**src/rtl/exception_sequencer.sv**
```systemverilog
// rtl/exception_sequencer.sv - exception flush/vector/return sequencer with double-fault halt
// Optional EXC_STATS_EN adds exc_count_out and double_fault_out.
module exception_sequencer #(
  parameter logic [31:0] VECTOR_BASE   = 32'd16,
  parameter logic [31:0] VECTOR_STRIDE = 32'd8,
  parameter int          FLUSH_CYCLES  = 2
) (
  input  logic        clk,
  input  logic        reset,
  input  logic        exception_in,
  input  logic        exception_ID_in,
  input  logic        exception_EXE_in,
  input  logic        exception_MEM_in,
  input  logic [2:0]  cause_in,
  input  logic [31:0] epc_in,
  input  logic        rti_in,
  output logic        pc_load_out,
  output logic [31:0] pc_value_out,
  output logic        stall_fetch_out,
  output logic        flush_IF_ID_out,
  output logic        flush_ID_EX_out,
  output logic        flush_EX_MEM_out,
  output logic        flush_MEM_WB_out,
  output logic        in_handler_out,
  output logic        halt_out,
  output logic [2:0]  saved_cause_out,
`ifdef EXC_STATS_EN
  output logic [31:0] saved_epc_out,
  output logic [7:0]  exc_count_out,
  output logic        double_fault_out
`else
  output logic [31:0] saved_epc_out
`endif
);

  typedef enum logic [2:0] {
    S_IDLE, S_FLUSH, S_VECTOR, S_HANDLER, S_RETURN, S_HALT
  } state_t;

  localparam logic [3:0] FLUSH_LOAD = 4'(FLUSH_CYCLES - 1);

  state_t      r_state;
  logic [3:0]  r_cnt;
  logic [2:0]  r_saved_cause;
  logic [31:0] r_saved_epc;
`ifdef EXC_STATS_EN
  logic [7:0]  r_exc_count;
  logic        r_double_fault;
`endif

  logic [31:0] w_vector;
  logic        w_pc_load;
  logic [31:0] w_pc_value;
  logic        w_stall;
  logic [3:0]  w_flush;
  logic        w_in_handler;
  logic        w_halt;

  assign w_vector = VECTOR_BASE + ({29'd0, r_saved_cause} * VECTOR_STRIDE);

  always_ff @(posedge clk) begin
    if (reset) begin
      r_state       <= S_IDLE;
      r_cnt         <= 4'd0;
      r_saved_cause <= 3'd0;
      r_saved_epc   <= 32'd0;
`ifdef EXC_STATS_EN
      r_exc_count    <= 8'd0;
      r_double_fault <= 1'b0;
`endif
    end else begin
      case (r_state)
        S_IDLE: begin
          if (exception_in) begin
            r_saved_cause <= cause_in;
            r_saved_epc   <= epc_in;
            r_cnt         <= FLUSH_LOAD;
            r_state       <= S_FLUSH;
`ifdef EXC_STATS_EN
            if (r_exc_count != 8'hFF) r_exc_count <= r_exc_count + 8'd1;
`endif
          end
        end
        S_FLUSH: begin
          if (r_cnt == 4'd0) r_state <= S_VECTOR;
          else r_cnt <= r_cnt - 4'd1;
        end
        S_VECTOR: r_state <= S_HANDLER;
        S_HANDLER: begin
          // A fault inside the handler takes priority over returning.
          if (exception_in) begin
            r_state <= S_HALT;
`ifdef EXC_STATS_EN
            r_double_fault <= 1'b1;
`endif
          end else if (rti_in) begin
            r_state <= S_RETURN;
          end
        end
        S_RETURN: r_state <= S_IDLE;
        S_HALT:   r_state <= S_HALT;
        default:  r_state <= S_IDLE;
      endcase
    end
  end

  // Flush set order is {IF_ID, ID_EX, EX_MEM, MEM_WB}; outputs are forced low under reset.
  always_comb begin
    w_pc_load    = 1'b0;
    w_pc_value   = 32'd0;
    w_stall      = 1'b0;
    w_flush      = 4'b0000;
    w_in_handler = 1'b0;
    w_halt       = 1'b0;
    if (!reset) begin
      case (r_state)
        S_IDLE: begin
          if (exception_in) begin
            if (exception_MEM_in)      w_flush = 4'b1111;
            else if (exception_EXE_in) w_flush = 4'b1110;
            else                       w_flush = 4'b1100;
          end
        end
        S_FLUSH: begin
          w_stall = 1'b1;
          w_flush = 4'b1111;
        end
        S_VECTOR: begin
          w_pc_load  = 1'b1;
          w_pc_value = w_vector;
          w_flush    = 4'b1000;
        end
        S_HANDLER: begin
          w_in_handler = 1'b1;
          if (exception_in) w_flush = 4'b1111;
        end
        S_RETURN: begin
          w_pc_load    = 1'b1;
          w_pc_value   = r_saved_epc;
          w_flush      = 4'b1100;
          w_in_handler = 1'b1;
        end
        S_HALT: begin
          w_halt  = 1'b1;
          w_stall = 1'b1;
        end
        default: ;
      endcase
    end
  end

  assign pc_load_out      = w_pc_load;
  assign pc_value_out     = w_pc_value;
  assign stall_fetch_out  = w_stall;
  assign flush_IF_ID_out  = w_flush[3];
  assign flush_ID_EX_out  = w_flush[2];
  assign flush_EX_MEM_out = w_flush[1];
  assign flush_MEM_WB_out = w_flush[0];
  assign in_handler_out   = w_in_handler;
  assign halt_out         = w_halt;
  assign saved_cause_out  = reset ? 3'd0 : r_saved_cause;
  assign saved_epc_out    = reset ? 32'd0 : r_saved_epc;
`ifdef EXC_STATS_EN
  assign exc_count_out    = r_exc_count;
  assign double_fault_out = r_double_fault;
`endif

endmodule

```
**config.mk**
```make
export PLATFORM = ihp-sg13g2
export DESIGN_NAME = exception_sequencer
export DESIGN_NICKNAME = d
export VERILOG_FILES = /design/src/rtl/exception_sequencer.sv
export SDC_FILE = /design/constraint.sdc
export NUM_CORES = 1
export LEC_CHECK = 0
export ABC_CLOCK_PERIOD_IN_PS = 900
export BUFFER_PORTS_ARGS = -buffer_cell sg13g2_buf_1
export CAP_MARGIN = 20
export CELL_PAD_IN_SITES_DETAIL_PLACEMENT = 0
export CELL_PAD_IN_SITES_GLOBAL_PLACEMENT = 1
export CORE_MARGIN = 20
export CORE_UTILIZATION = 34
export DETAILED_ROUTE_END_ITERATION = 12
export GPL_TIMING_DRIVEN = 0
export PLACE_DENSITY = 0.84
export SETUP_SLACK_MARGIN = 0.15
export SLEW_MARGIN = 20
export SYNTH_ARGS = -nofsm -noshare
export SYNTH_HDL_FRONTEND = slang
export SYNTH_SLANG_ARGS = --single-unit
```
**constraint.sdc**
```tcl
create_clock -name clk -period 0.9 [get_ports clk]
set_input_delay 0.09 -clock clk [delete_from_list [all_inputs] [get_ports clk]]
set_output_delay 0.09 -clock clk [all_outputs]
set_load 0.05 [all_outputs]
```
### Word level (Yosys, flattened, before mapping)

Cells that the tools add are included.

| storage, ports and cells | value |
|---|---|
| flip-flop bits (word level) | 42 |
| bits of input ports | 42 |
| word-level logic and storage cells | 50 |

| cells by class | value |
|---|---|
| add/subtract/negate cells | 2 |
| equality and inequality tests | 9 |
| muxes and demuxes | 26 |
| reduce and logical (&&, ||, !) cells | 9 |

Operator list:

| cell | count |
|---|---|
| $mux W32 | 2 |
| $pmux W32 S2 | 1 |
| $mux W4 | 5 |
| $pmux W4 S5 | 1 |
| $mux W3 | 5 |
| $pmux W3 S5 | 1 |
| $mux W1 | 8 |
| $pmux W4 S2 | 1 |
| $add A5 B6 Y7 const A | 1 |
| $eq A3 B2 Y1 const B | 2 |
| $eq A3 B3 Y1 const B | 2 |
| $ne A2 B2 Y1 const B | 3 |
| $reduce_and A3 Y1 | 2 |
| $reduce_or A2 Y1 | 3 |
| $logic_not A4 Y1 | 1 |
| $mux W2 | 2 |
| $sub A4 B1 Y4 const B | 1 |
| $eq A3 B1 Y1 const B | 1 |
| $logic_not A3 Y1 | 1 |
| $ne A3 B3 Y1 const B | 1 |
| $reduce_and A2 Y1 | 1 |
| $reduce_bool A2 Y1 | 1 |

### Longest topological paths before layout

Gate-level depths: netlist of the first run.

| logic depth | value |
|---|---|
| depth in word-level cells | 5 |
| gate-level depth with buffers | 6 |
| mapped depth without buffers | 3 |

### Least setup slack after synthesis of the first run

OpenSTA, ideal clock, no wires.

| path | value |
|---|---|
| path type | reg-to-output |
| start | reg r_state[2] |
| end | out pc_value_out[4] |
| arrival time | 1.007 ns |
| setup slack | -0.197 ns |
| stages on the path, launching flop included | 5 |
| path buffers | 1 |
| cells stage by stage | dfrbpq_1 -> buf_4 -> nor2_1 -> nand3_1 -> o21ai_1 |

| on the way | value |
|---|---|
| longest elaborated chain between the ends | 3 |

RTL lines:

| what | RTL line | RTL |
|---|---|---|
| start: declaration | 42 | `state_t r_state;` |
| start signal: assignment | 63 | `r_state <= S_IDLE;` |
| start signal: assignment | 78 | `r_state <= S_FLUSH;` |
| start signal: assignment | 85 | `if (r_cnt == 4'd0) r_state <= S_VECTOR;` |
| $eq A3 B3 Y1 / $eq A3 B2 Y1 (equally long branches) | 116 | `case (r_state)` |
| $pmux W32 S2 * | 116 |  |
| $mux W32 * | 115 | `if (!reset) begin` |
| end: declaration | 18 | `output logic [31:0] pc_value_out,` |

Mark *: on every way between the ends. The rest lies on a longest branch, timed or not.

### Worst setup path in the final report of the first run

| path | value |
|---|---|
| start | reg r_state[2] |
| end | out pc_value_out[23] |

The elaborated chain is that of the path after synthesis.

==> results of run 1 <==
==> kinds of logic (layout without fill, tap and decap cells) <==
group | Yosys count | after routing | share of synthesized area
AO/OA/AOI/OAI | 89 | 89 | 0.181
XOR/XNOR | 1 | 1 | 0.00315
buffers and inverters | 36 | 280 | 0.0717
flip-flops | 42 | 42 | 0.447
multiplexers | 2 | 2 | 0.00788
other | 1 | 42 | 0.00158
AND/OR/NAND/NOR | 146 | 146 | 0.288
==> metal layers <==
metal,share of wire,vias to the layer above
Metal1,-,1653
Metal2,0.55,1569
Metal4,0.049,0
Metal5,0,-
Metal3,0.40,138
==> synthesized netlist by cell type, types with 2 or more instances <==
master / instances
buf_1: 19
a21o_1: 2
nand2b_1: 7
and2_1: 31
dfrbpq_1: 42
nor3_1: 4
a221oi_1: 3
nor2_1: 10
or2_1: 2
nor2b_1: 39
o21ai_1: 42
mux2_1: 2
nand2_1: 3
buf_8: 2
buf_2: 5
a21oi_1: 41
nor4_1: 4
inv_1: 5
buf_4: 5
nand3_1: 41
==> through the flow <==
step	instance area (um^2)	TNS [ns]
2_1_floorplan	5240	-0.498
3_3_place_gp	6070	-13.81
3_5_place_dp	6300	-42.21
4_1_cts	9060	-17.32
5_1_grt	9960	-33.82
6_report	9960	-28.79
==> cell type report <==
type / count / area share
repair buffers: 228 / 0.416
multi-input cells: 238 / 0.252
flip-flops and latches: 42 / 0.213
plain buffers: 31 / 0.0678
tie cells: 42 / 0.0306
clock buffers: 10 / 0.0138
inverters: 5 / 0.00401
clock inverters: 6 / 0.00328
==> sequential cells by signal, indices dropped and copies added, names as in the netlist <==
name,count
r_cnt,4
r_state,3
r_saved_epc,32
r_saved_cause,3
==> critical path: stages, from the launching register on <==
cell and delay [ns]:
dfrbpq_2 0.21, buf_1 0.07, nor2b_2 0.13, and2_2 0.14, buf_8 0.08, buf_16 0.07
buf_16 0.06, buf_16 0.07, and2_2 0.11, buf_8 0.09
==> power groups by stage <==
stage               Sequential, W  Combinational, W  Clock (W)
floorplan                 0.00285          0.000959          0
global placement          0.00287           0.00124          0
detailed placement        0.00288           0.00132          0
CTS                       0.00286           0.00223   0.000872
global route              0.00290           0.00263   0.000964
finish                    0.00289           0.00251   0.000875
==> final timing paths <==
path                                         end  slack [ns]  cells past startpoint
worst min-delay path             r_saved_epc[11]        0.03                      3
worst max register to register   r_saved_epc[10]       -0.37                     12
worst max-delay path            pc_value_out[23]       -0.47                      9
worst min register to register          r_cnt[3]        0.32                      2
==> timing repair <==
action	4_1_cts	5_1_grt
setup buffers	35	47
resized for setup	370	71
hold buffers	0	0
endpoints found under the hold margin	0	0
setup endpoints to repair	117	117
pin swaps	65	26
==> results.md, run 1 <==
* Outcome: finished, violations left
* Violated checks: setup timing
* Required @ worst endpoint at slightly above 0.8 ns
* Placed Cells at 504
* Clock latency on the worst-skew pair at ~0.24 ns
* Vias per cell at ~5.6
* Main synth FF type: dfrbpq_1
* Sequential share of power at 0.460
* Die W at 156 um
* Comb power frac at 0.400
* Routed Metal2 length at roughly 9700 um
* Synth area leader: dfrbpq_1
* Hold wc startpoint: epc_in[11]
* CP Launch Point: r_state[2]
* Util after Layout at 0.756
* Pin count of the biggest net entering global routing at 9
* Clk pwr share at 0.140
* First-pass DRT Iterations at 4
* Worst slew margin at 0.922
* Vias in the first global route at 3,242
* Endpoints failing hold at 0
* Setup ws final at -0.470 ns
* Power density cells at ~630 nW/um^2
* Well Taps at 0
* Clock skew at around 0.0091 ns
* Final Critical Period at ~1.4 ns
* Core Footprint at 13,200 um^2
* Lkg Pwr at ~360 nW
* Post-Synthesis Cells at 317
* TritonCTS Sinks at 42
* RSZ-0062 raised after global routing: true
* CTS tree: done
* Layer with the highest usage: Metal2
* Post-synth top area share at 0.447
* Post-Syn Area at approximately 4600 um^2
* Metal4 Use GR at 0.00304
* Commonest non-fill, non-tap cell in the layout: buf_8
* Metal2 Resource Use GR at 0.228
* HP Class: in -> reg
* Setup-failing EPs final at 82
* Critical path endpoint category: output port
* Setup CP Type: reg -> out
* ANT cells at 0
* Syn_area_per_cell at between 10 and 15 um^2
* Top cells by area, synth: dfrbpq_1, o21ai_1, a21oi_1, nand3_1, nor2b_1
* Initial antenna violation count at 0
* Total GRT Usage at 0.0875
* Final net count at around 640
* Max Fanout on Critical Path at 8
* Final wirelength at 17,700 um
* Max VDD drop at a little over 0.009 V
* Register bit count reported by yosys at 42
* Yosys Warn Count at 1
* Routed Antenna Nets at 0
* Initial Utilization at 0.349
* Fmax at around 730 MHz
* Final Slew Violations at 0
* Most frequent cells in the layout: buf_8, buf_1, o21ai_1, tiehi, nand3_1
* Worst-margin pin slew at roughly 0.20 ns
* CP Data Arrival Time at ~1.3 ns
* H-tree depth at 3
* Fillers at between 400 and 500
* Drt initial violations at 221
* Share of post-route cells with drive strength above 1 at 0.490
* Pre-CTS setup slack at -0.772 ns
* NetSw at approximately 0.0017 W
* Metal3 WL at a little over 7000 um
* Worst setup SP type: register
* Die area at ~24,000 um^2
* Reg-to-Reg Start: r_state[2]
* Num CTS Buffers at 9
* Sw Share at 0.267
* CTS root buf: buf_4
* Power, Total at ~0.0063 W
* Die Span Y at approximately 160 um
* Grt total ovfl at 0
* FF+latch area at 2120 um^2
* Longest Clk Path Bufs at 2
* Area occupied by multi-input gates at about 2500 um^2
* Pins over their fanout limit at 0
* Metal4 wire len at roughly 860 um
* Final HPWL DP at 11,100 um
* Clock transition at path regs at around 0.050 ns
* Synth cell types at 28
* Metal3 GRT Util at 0.131
* Port-buffer cells at 115
* Global-route wire length before repair at ~24,000 um
* Max-Cap Viols at 0
* Total number of vias at around 3,400
* Pint at ~0.0046 W
* Drt drc at 0
* Worst hold margin at roughly 0.026 ns
* Io pins at around 120
* Cell Rows at 30
* Fin crit share at 1.52
* Layout area overhead at 116%
* Sequential area share after synthesis at 0.447
* Fin cells at approximately 600
* Final estimated routing congestion in global placement at 0.539
* Drt wl/cell at about 29 um
No activity file was read; power rests on OpenSTA's default activity.
==> run 2, diff against run 1 <==
--- a/config.mk
+++ b/config.mk
@@ -8,13 +8,11 @@
 export ABC_CLOCK_PERIOD_IN_PS = 900
 export BUFFER_PORTS_ARGS = -buffer_cell sg13g2_buf_1
 export CAP_MARGIN = 20
-export CELL_PAD_IN_SITES_DETAIL_PLACEMENT = 0
-export CELL_PAD_IN_SITES_GLOBAL_PLACEMENT = 1
 export CORE_MARGIN = 20
-export CORE_UTILIZATION = 34
+export CORE_UTILIZATION = 45
 export DETAILED_ROUTE_END_ITERATION = 12
 export GPL_TIMING_DRIVEN = 0
-export PLACE_DENSITY = 0.84
+export PLACE_DENSITY = 0.83
 export SETUP_SLACK_MARGIN = 0.15
 export SLEW_MARGIN = 20
 export SYNTH_ARGS = -nofsm -noshare
==> results.md, run 2 <==
* Dpl cell area at 6290 um^2 (was 6300 um^2)
* Cell Rows at 26 (was 30)
* Port-buffer cells at 115 (unchanged)
* GRT repair_timing worst endpoint: pc_value_out[30]
* TritonCTS Sinks at 42 (unchanged)
* WEP type: top-level output
* Fail Step: global routing (5_1_grt)
* Io pins at 117 (unchanged)
* Post-Synthesis Cells at 317 (unchanged)
* Outcome: stopped before the end (was finished, violations left)
* Register bit count reported by yosys at 42 (unchanged)
* Pre-CTS setup slack at -0.707 ns (was -0.772 ns)
* Die Span Y at 141 um (was 156 um)
* Syn_area_per_cell at 14.5 um^2 (unchanged)
* Synth area leader: dfrbpq_1 (unchanged)
* Top cells by area, synth: dfrbpq_1, o21ai_1, a21oi_1, nand3_1, nor2b_1 (unchanged)
* Hold bufs inserted after CTS at 0 (unchanged)
* Yosys Warn Count at 1 (unchanged)
* Error msg: [ERROR DPL-0038] Utilization greater than 100%, impossible to legalize
* Most instantiated cells after synthesis: dfrbpq_1, o21ai_1, a21oi_1, nand3_1, nor2b_1 (unchanged)
* Initial Utilization at 0.465 (was 0.349)
* Final estimated routing congestion in global placement at 0.564 (was 0.539)
* H-tree depth at 3 (unchanged)
* CTS root buf: buf_4 (unchanged)
* Main synth FF type: dfrbpq_1 (unchanged)
* Longest Clk Path Bufs at 2 (unchanged)
* Post-Syn Area at 4600 um^2 (unchanged)
* Post-synth top area share at 0.447 (unchanged)
* Synth cell types at 28 (unchanged)
* Die W at 141 um (was 156 um)
* Final HPWL DP at 11,000 um (was 11,100 um)
* Pin count of the biggest net entering global routing at 11
* Num CTS Buffers at 9 (unchanged)
* Sequential area share after synthesis at 0.447 (unchanged)
## run 2: logic make-up after synthesis
| kind of cell | after synthesis | synth area share |
|---|---|---|
| muxes | 2 | 0.00788 |
| AOI/OAI and AO/OA | 89 | 0.181 |
| other | 1 | 0.00158 |
| DFF | 42 | 0.447 |
| and+or+nand+nor | 146 | 0.288 |
| buffers and inverters | 36 | 0.0717 |
| xor gates and xnor gates | 1 | 0.00315 |
## run 2: metrics by stage
step / cells / hold slack, ns
CTS: 562 / 0.0165
floorplan: 358 / 0.196
detailed placement: 503 / 0.263
global placement: 473 / 0.261
## run 2: what timing repair did
action                     4_1_cts
pin swaps                       57
resized for setup              384
cloned                           0
setup buffers                   43
setup endpoints to repair      117
==> run 3, diff against run 2 <==
--- a/config.mk
+++ b/config.mk
@@ -5,15 +5,14 @@
 export SDC_FILE = /design/constraint.sdc
 export NUM_CORES = 1
 export LEC_CHECK = 0
-export ABC_CLOCK_PERIOD_IN_PS = 900
+export ABC_CLOCK_PERIOD_IN_PS = 1200
 export BUFFER_PORTS_ARGS = -buffer_cell sg13g2_buf_1
 export CAP_MARGIN = 20
 export CORE_MARGIN = 20
-export CORE_UTILIZATION = 45
+export CORE_UTILIZATION = 40
 export DETAILED_ROUTE_END_ITERATION = 12
 export GPL_TIMING_DRIVEN = 0
-export PLACE_DENSITY = 0.83
-export SETUP_SLACK_MARGIN = 0.15
+export PLACE_DENSITY_LB_ADDON = 0.15
 export SLEW_MARGIN = 20
 export SYNTH_ARGS = -nofsm -noshare
 export SYNTH_HDL_FRONTEND = slang
==> constraint.sdc (replaced) <==
create_clock -name clk -period 1.2 [get_ports clk]
set_input_delay 0.12 -clock clk [delete_from_list [all_inputs] [get_ports clk]]
set_output_delay 0.12 -clock clk [all_outputs]
set_load 0.05 [all_outputs]
==> results.md, run 3 (synthesis gave the netlist of run 1 again) <==
* Outcome: finished, violations left (was stopped before the end)
* Violated checks: setup timing
* Port-buffer cells at 115 (unchanged)
* Reg-to-Reg Start: r_state[0]
* Total GRT Usage at 0.0860
* Placed Cells at 504 (was 503)
* Max VDD drop at 0.00538 V
* Initial antenna violation count at 0
* Clk pwr share at 0.167
* Critical path endpoint category: output port
* Final net count at 577
* Pins over their fanout limit at 0
* Well Taps at 0
* Final estimated routing congestion in global placement at 0.553 (was 0.564)
* Clock skew at 0.00754 ns
* Grt total ovfl at 0
* Io pins at 117 (unchanged)
* CP Launch Point: r_state[1]
* CP peak stage delay at 0.21 ns
* Share of post-route cells with drive strength above 1 at 0.213
* FF-to-FF setup slack at approximately 0.070 ns
* Pin count of the biggest net entering global routing at 9
* Util after Layout at 0.663
* Initial Utilization at 0.421 (was 0.465)
* Setup CP Type: reg -> out
* Pint at 0.00282 W
* RSZ-0062 raised after global routing: true
* Final setup TNS at -0.405 ns
* Die Span Y at 147 um (was 141 um)
* Required @ worst endpoint at between 1 and 1.5 ns
* Worst slew margin at 0.901
* H-tree depth at 3 (unchanged)
* Critical R2R Capture: r_saved_epc[13]
* HP Class: in -> reg
* Hold bufs inserted after CTS at 0 (unchanged)
* Area occupied by multi-input gates at roughly 2300 um^2
* Largest regs: r_saved_epc x32, r_cnt x4
* Slowest-stage cell, CP: dfrbpq_2
* Routed Antenna Nets at 0
* Sequential share of power at 0.546
* Core Footprint at 10,900 um^2
* Fin cells at roughly 540
* Longest Clk Path Bufs at 2 (unchanged)
* Cell Rows at 27 (was 26)
* Sw Share at 0.276
* First-pass DRT Iterations at 4
* Commonest non-fill, non-tap cell in the layout: buf_1
* Clock transition at path regs at approximately 0.05 ns
* Max Fanout on Critical Path at 8
* Setup ws final at -0.0675 ns
* Worst hold margin at between 0.05 and 0.06 ns
* Max-Cap Viols at 0
* Num CTS Buffers at 9 (unchanged)
* NetSw at about 0.0011 W
* Final wirelength at about 14,000 um
* Cell Chain, Critical Path: buf_4, buf_8, nand3_1, buf_4, o21ai_1, buf_4
* CP Data Arrival Time at ~1.2 ns
* Vias in the first global route at around 3,000
* Fmax at approximately 790 MHz
* Fillers at 557
* Vias per cell at approximately 5.5
* Layout area overhead at 57.2%
* Top reg by flops: r_saved_epc
* Comb power frac at 0.287
* CTS root buf: buf_4 (unchanged)
* Clock latency on the worst-skew pair at roughly 0.23 ns
* Most frequent cells in the layout: buf_1, o21ai_1, tiehi
* Final HPWL DP at 10,800 um (was 11,000 um)
* Setup-failing EPs final at 12
* Power, Total at between 0.003 and 0.004 W
* Drt wl/cell at 26.4 um
* Die W at 147 um (was 141 um)
* Max reg flops at 32
* FF+latch area at between 2000 and 2500 um^2
* TritonCTS Sinks at 42 (unchanged)
* Worst setup SP type: register
* Worst-margin pin slew at 0.249 ns
* Die area at 21,700 um^2
* Final Slew Violations at 0
* Global-route wire length before repair at about 21,000 um
* Crit path capture: pc_value_out[4]
* Drt initial violations at about 170
* FF-to-FF path depth at 7
* Total number of vias at 2,939
* Most used cell, CP: buf_4
* ANT cells at 0
* Lkg Pwr at around 290 nW
* CTS tree: done
* Final Critical Period at 1.27 ns
* Power density cells at 538 nW/um^2
* Fin crit share at 1.06
* Drt drc at 0
* Endpoints failing hold at 0
## run 3: worst max-delay path, delay by kind of cell (launching register included)
| family | cells | cell delay (ns) |
|---|---|---|
| compound gates | 1 | 0.16 |
| simple gates | 1 | 0.08 |
| flops | 1 | 0.21 |
| buf+inv | 4 | 0.46 |
## run 3: per-stage QoR
step	worst slack [ns]	area, um^2
2_1_floorplan	0.0729	4900
3_3_place_gp	-0.0465	5740
3_5_place_dp	-0.359	5960
4_1_cts	-0.0562	6950
5_1_grt	-0.118	7240
6_report	-0.0675	7240
## run 3: routing by layer
| metal | global-route usage | up-vias | wire (um) |
|---|---|---|---|
| Metal1 | - | 1518 | - |
| Metal2 | 0.217 | 1347 | 7630 |
| Metal3 | 0.134 | 74 | 6150 |
| Metal4 | 0.00385 | 0 | 472 |
| Metal5 | 0 | - | 0 |
## run 3: what timing repair did
| item | 4_1_cts | 5_1_grt |
|---|---|---|
| pin swaps | 8 | 9 |
| gates resized for setup | 149 | 47 |
| setup buffers | 13 | 10 |
| setup endpoints to repair | 101 | 86 |
## run 3: layout make-up
cell class | count | area share
plain buffers | 29 | 0.0466
clock buffers | 9 | 0.0180
clock inverters | 6 | 0.00451
inverters | 5 | 0.00552
multi-input cells | 238 | 0.311
flip-flops and latches | 42 | 0.285
tie cells | 42 | 0.0421
repair buffers | 168 | 0.287
## run 3: worst min-delay path by stage
stage	start	end	cells past startpoint
floorplan	exception_in	r_state[0]	2
detailed placement	epc_in[21]	r_saved_epc[21]	3
finish	epc_in[21]	r_saved_epc[21]	3
global route	epc_in[1]	r_saved_epc[1]	3
global placement	epc_in[9]	r_saved_epc[9]	3
CTS	epc_in[21]	r_saved_epc[21]	3
## run 3: power groups by stage
stage                     combinational, W  sequential, W  clock [W]
after floorplan                   0.000605        0.00213          0
after global placement            0.000808        0.00214          0
after detailed placement          0.000875        0.00215          0
after CTS                          0.00100        0.00213   0.000658
after global routing               0.00120        0.00214   0.000706
final                              0.00112        0.00213   0.000650
==> run 4, diff against run 3 <==
--- a/config.mk
+++ b/config.mk
@@ -5,13 +5,12 @@
 export SDC_FILE = /design/constraint.sdc
 export NUM_CORES = 1
 export LEC_CHECK = 0
-export ABC_CLOCK_PERIOD_IN_PS = 1200
+export ABC_CLOCK_PERIOD_IN_PS = 1500
 export BUFFER_PORTS_ARGS = -buffer_cell sg13g2_buf_1
 export CAP_MARGIN = 20
 export CORE_MARGIN = 20
 export CORE_UTILIZATION = 40
 export DETAILED_ROUTE_END_ITERATION = 12
-export GPL_TIMING_DRIVEN = 0
 export PLACE_DENSITY_LB_ADDON = 0.15
 export SLEW_MARGIN = 20
 export SYNTH_ARGS = -nofsm -noshare
==> constraint.sdc (replaced) <==
create_clock -name clk -period 1.5 [get_ports clk]
set_input_delay 0.15 -clock clk [delete_from_list [all_inputs] [get_ports clk]]
set_output_delay 0.15 -clock clk [all_outputs]
set_load 0.05 [all_outputs]
==> results.md, run 4 (synthesis gave the netlist of run 1 again) <==
* Worst slew margin at 0.880 (was 0.901)
* Lkg Pwr at 311 nW (was 292 nW)
* Final estimated routing congestion in global placement at 0.558 (was 0.553)
* Die W at 147 um (unchanged)
* Final HPWL DP at 10,100 um (was 10,800 um)
* RSZ-0062 raised after global routing: true (unchanged)
* Pin count of the biggest net entering global routing at 9 (unchanged)
* Initial Utilization at 0.421 (unchanged)
* Critical R2R Capture: r_saved_epc[17] (was r_saved_epc[13])
* Total GRT Usage at 0.0771 (was 0.0860)
* CTS root buf: buf_4 (unchanged)
* CP Data Arrival Time at 1.25 ns (was 1.15 ns)
* Max reg flops at 32 (unchanged)
* Final net count at 546 (was 577)
* Top delay family on crit path: buffers and inverters (unchanged)
* Setup-failing EPs final at 0 (was 12)
* H-tree depth at 3 (unchanged)
* WHS Path Cells at 3 (unchanged)
* Grt total ovfl at 0 (unchanged)
* Core Footprint at 10,900 um^2 (unchanged)
* Outcome: finished clean (was finished, violations left)
* CTS tree: done (unchanged)
* FF-to-FF path depth at 6 (was 7)
* Slowest-stage cell, CP: dfrbpq_1 (was dfrbpq_2)
* Power, Total at 0.00289 W (was 0.00389 W)
* HP Class: in -> reg (unchanged)
* Clock skew at 0.00522 ns (was 0.00754 ns)
* Power density cells at 444 nW/um^2 (was 538 nW/um^2)
* Critical path endpoint category: output port (unchanged)
* Design Area, Final at 6510 um^2 (was 7240 um^2)
* Vias in the first global route at 2,813 (was 2,957)
* Drt wl/cell at 23.9 um (was 26.4 um)
* Clock latency on the worst-skew pair at 0.23 ns (about the same)
* Num CTS Buffers at 9 (unchanged)
* Initial antenna violation count at 0 (unchanged)
* Layout area overhead at 41.5% (was 57.2%)
* Endpoints failing hold at 0 (unchanged)
* Global-route wire length before repair at 18,900 um (was 20,600 um)
* Vias per cell at 5.24 (was 5.45)
* Hold bufs inserted after CTS at 0 (unchanged)
* Port-buffer cells at 115 (unchanged)
* Commonest non-fill, non-tap cell in the layout: buf_1 (unchanged)
* Well Taps at 0 (unchanged)
* Die area at 21,700 um^2 (unchanged)
* Fin cells at 508 (was 539)
* Largest regs: r_saved_epc x32, r_cnt x4 (unchanged)
* Final Slew Violations at 0 (unchanged)
* Total number of vias at 2,664 (was 2,939)
* Buf/Inv on CP at 3 (was 4)
* Cell Chain, Critical Path: buf_2, nor2_2, nand3_1, buf_4, o21ai_1, buf_8 (was buf_4, buf_8, nand3_1, buf_4, o21ai_1, buf_4)
* Max Fanout on Critical Path at 7 (was 8)
* Hold wc startpoint: epc_in[6] (was epc_in[21])
* Die Span Y at 147 um (unchanged)
* Metal4 wire len at 271 um (was 472 um)
* Required @ worst endpoint at 1.35 ns (was 1.08 ns)
* Setup ws final at 0.0977 ns (was -0.0675 ns)
* Drt initial violations at 162 (was 165)
* Longest Clk Path Bufs at 2 (unchanged)
* Top reg by flops: r_saved_epc (unchanged)
* First-pass DRT Iterations at 4 (unchanged)
* TritonCTS Sinks at 42 (unchanged)
* Placed Cells at 491 (was 504)
* Cell Rows at 27 (unchanged)
* Pins over their fanout limit at 0 (unchanged)
* Max-Cap Viols at 0 (unchanged)
* Dpl cell area at 6300 um^2 (was 5960 um^2)
* FF-to-FF setup slack at 0.27 ns (was 0.07 ns)
* Worst setup SP type: register (unchanged)
* Final Critical Period at 1.40 ns
* Share of post-route cells with drive strength above 1 at 0.102 (was 0.213)
* Fmax at approximately 700 MHz
* Routed Antenna Nets at 0 (unchanged)
* Final wirelength at 12,100 um (was 14,200 um)
* Io pins at 117 (unchanged)
* Max VDD drop at 0.00639 V (was 0.00538 V)
* Metal3 WL at 5490 um (was 6150 um)
* Reg-to-Reg Start: r_state[1] (was r_state[0])
* Hold endpoint: r_saved_epc[6] (was r_saved_epc[21])
* Fin crit share at 0.935
* Routed Metal2 length at 6380 um (was 7630 um)
* Worst-margin pin slew at 0.301 ns (was 0.249 ns)
* Clock transition at path regs at 0.05 ns (about the same)
* Pre-CTS setup slack at 0.204 ns (was -0.359 ns)
* CP peak stage delay at 0.23 ns (was 0.21 ns)
* Drt drc at 0 (unchanged)
* Setup CP Type: reg -> out (unchanged)
* ANT cells at 0 (unchanged)
* Most frequent cells in the layout: buf_1, o21ai_1, dfrbpq_1, tiehi (was buf_1, o21ai_1, tiehi)
==> run 4: worst min-delay path, delay by kind of cell <==
| family | cells | cell delay (ns) |
|---|---|---|
| buffers and inverters | 1 | 0.05 |
| and+or+nand+nor | 1 | 0.03 |
| AOI/OAI and AO/OA | 1 | 0.05 |
==> run 4: timing repair <==
action                     4_1_cts  5_1_grt
setup endpoints to repair        3       12
pin swaps                        1        0
setup buffers                    2        0
gates resized for setup          0        7
==> run 4: worst max path at each step <==
stage / cells after the start / end / start / slack, ns
final: 6 / pc_value_out[4] / r_state[2] / 0.1
after global placement: 5 / pc_value_out[6] / r_state[2] / 0.25
after CTS: 6 / pc_value_out[6] / r_state[2] / 0.02
after floorplan: 4 / pc_value_out[4] / r_state[2] / 0.34
after detailed placement: 5 / pc_value_out[6] / r_state[2] / 0.20
after global routing: 6 / pc_value_out[4] / r_state[0] / -0.0002
==> run 4: per-layer routing <==
metal,share of wire,GRT usage,up-vias
Metal2,0.53,0.198,1147
Metal5,0,0,-
Metal1,-,-,1452
Metal4,0.022,0,0
Metal3,0.45,0.120,65
==> run 4: final cells by class <==
type                            instances  area [um^2]
Clock buffer                            9          131
Timing Repair Buffer                  166         1740
Multi-Input combinational cell        238         2220
Inverter                                5         27.2
Sequential cell                        42         2060
Fill cell                             643         4410
Tie cell                               42          305
Clock inverter                          6         32.7
==> run 4: metrics by stage <==
step | setup TNS (ns) | utilization | hold WS (ns)
6_report | 0 | 0.596 | 0.0782
5_1_grt | -0.000204 | 0.596 | 0.0666
4_1_cts | 0 | 0.594 | 0.0751
3_5_place_dp | 0 | 0.577 | 0.308
3_3_place_gp | 0 | 0.577 | 0.299
2_1_floorplan | 0 | - | 0.256
==> run 4: power by group <==
part	total (W)	internal (W)	switching (W)
sequential	0.00170	0.00165	0.0000544
combinational	0.000679	0.000228	0.000451
clock	0.000512	0.000233	0.000279
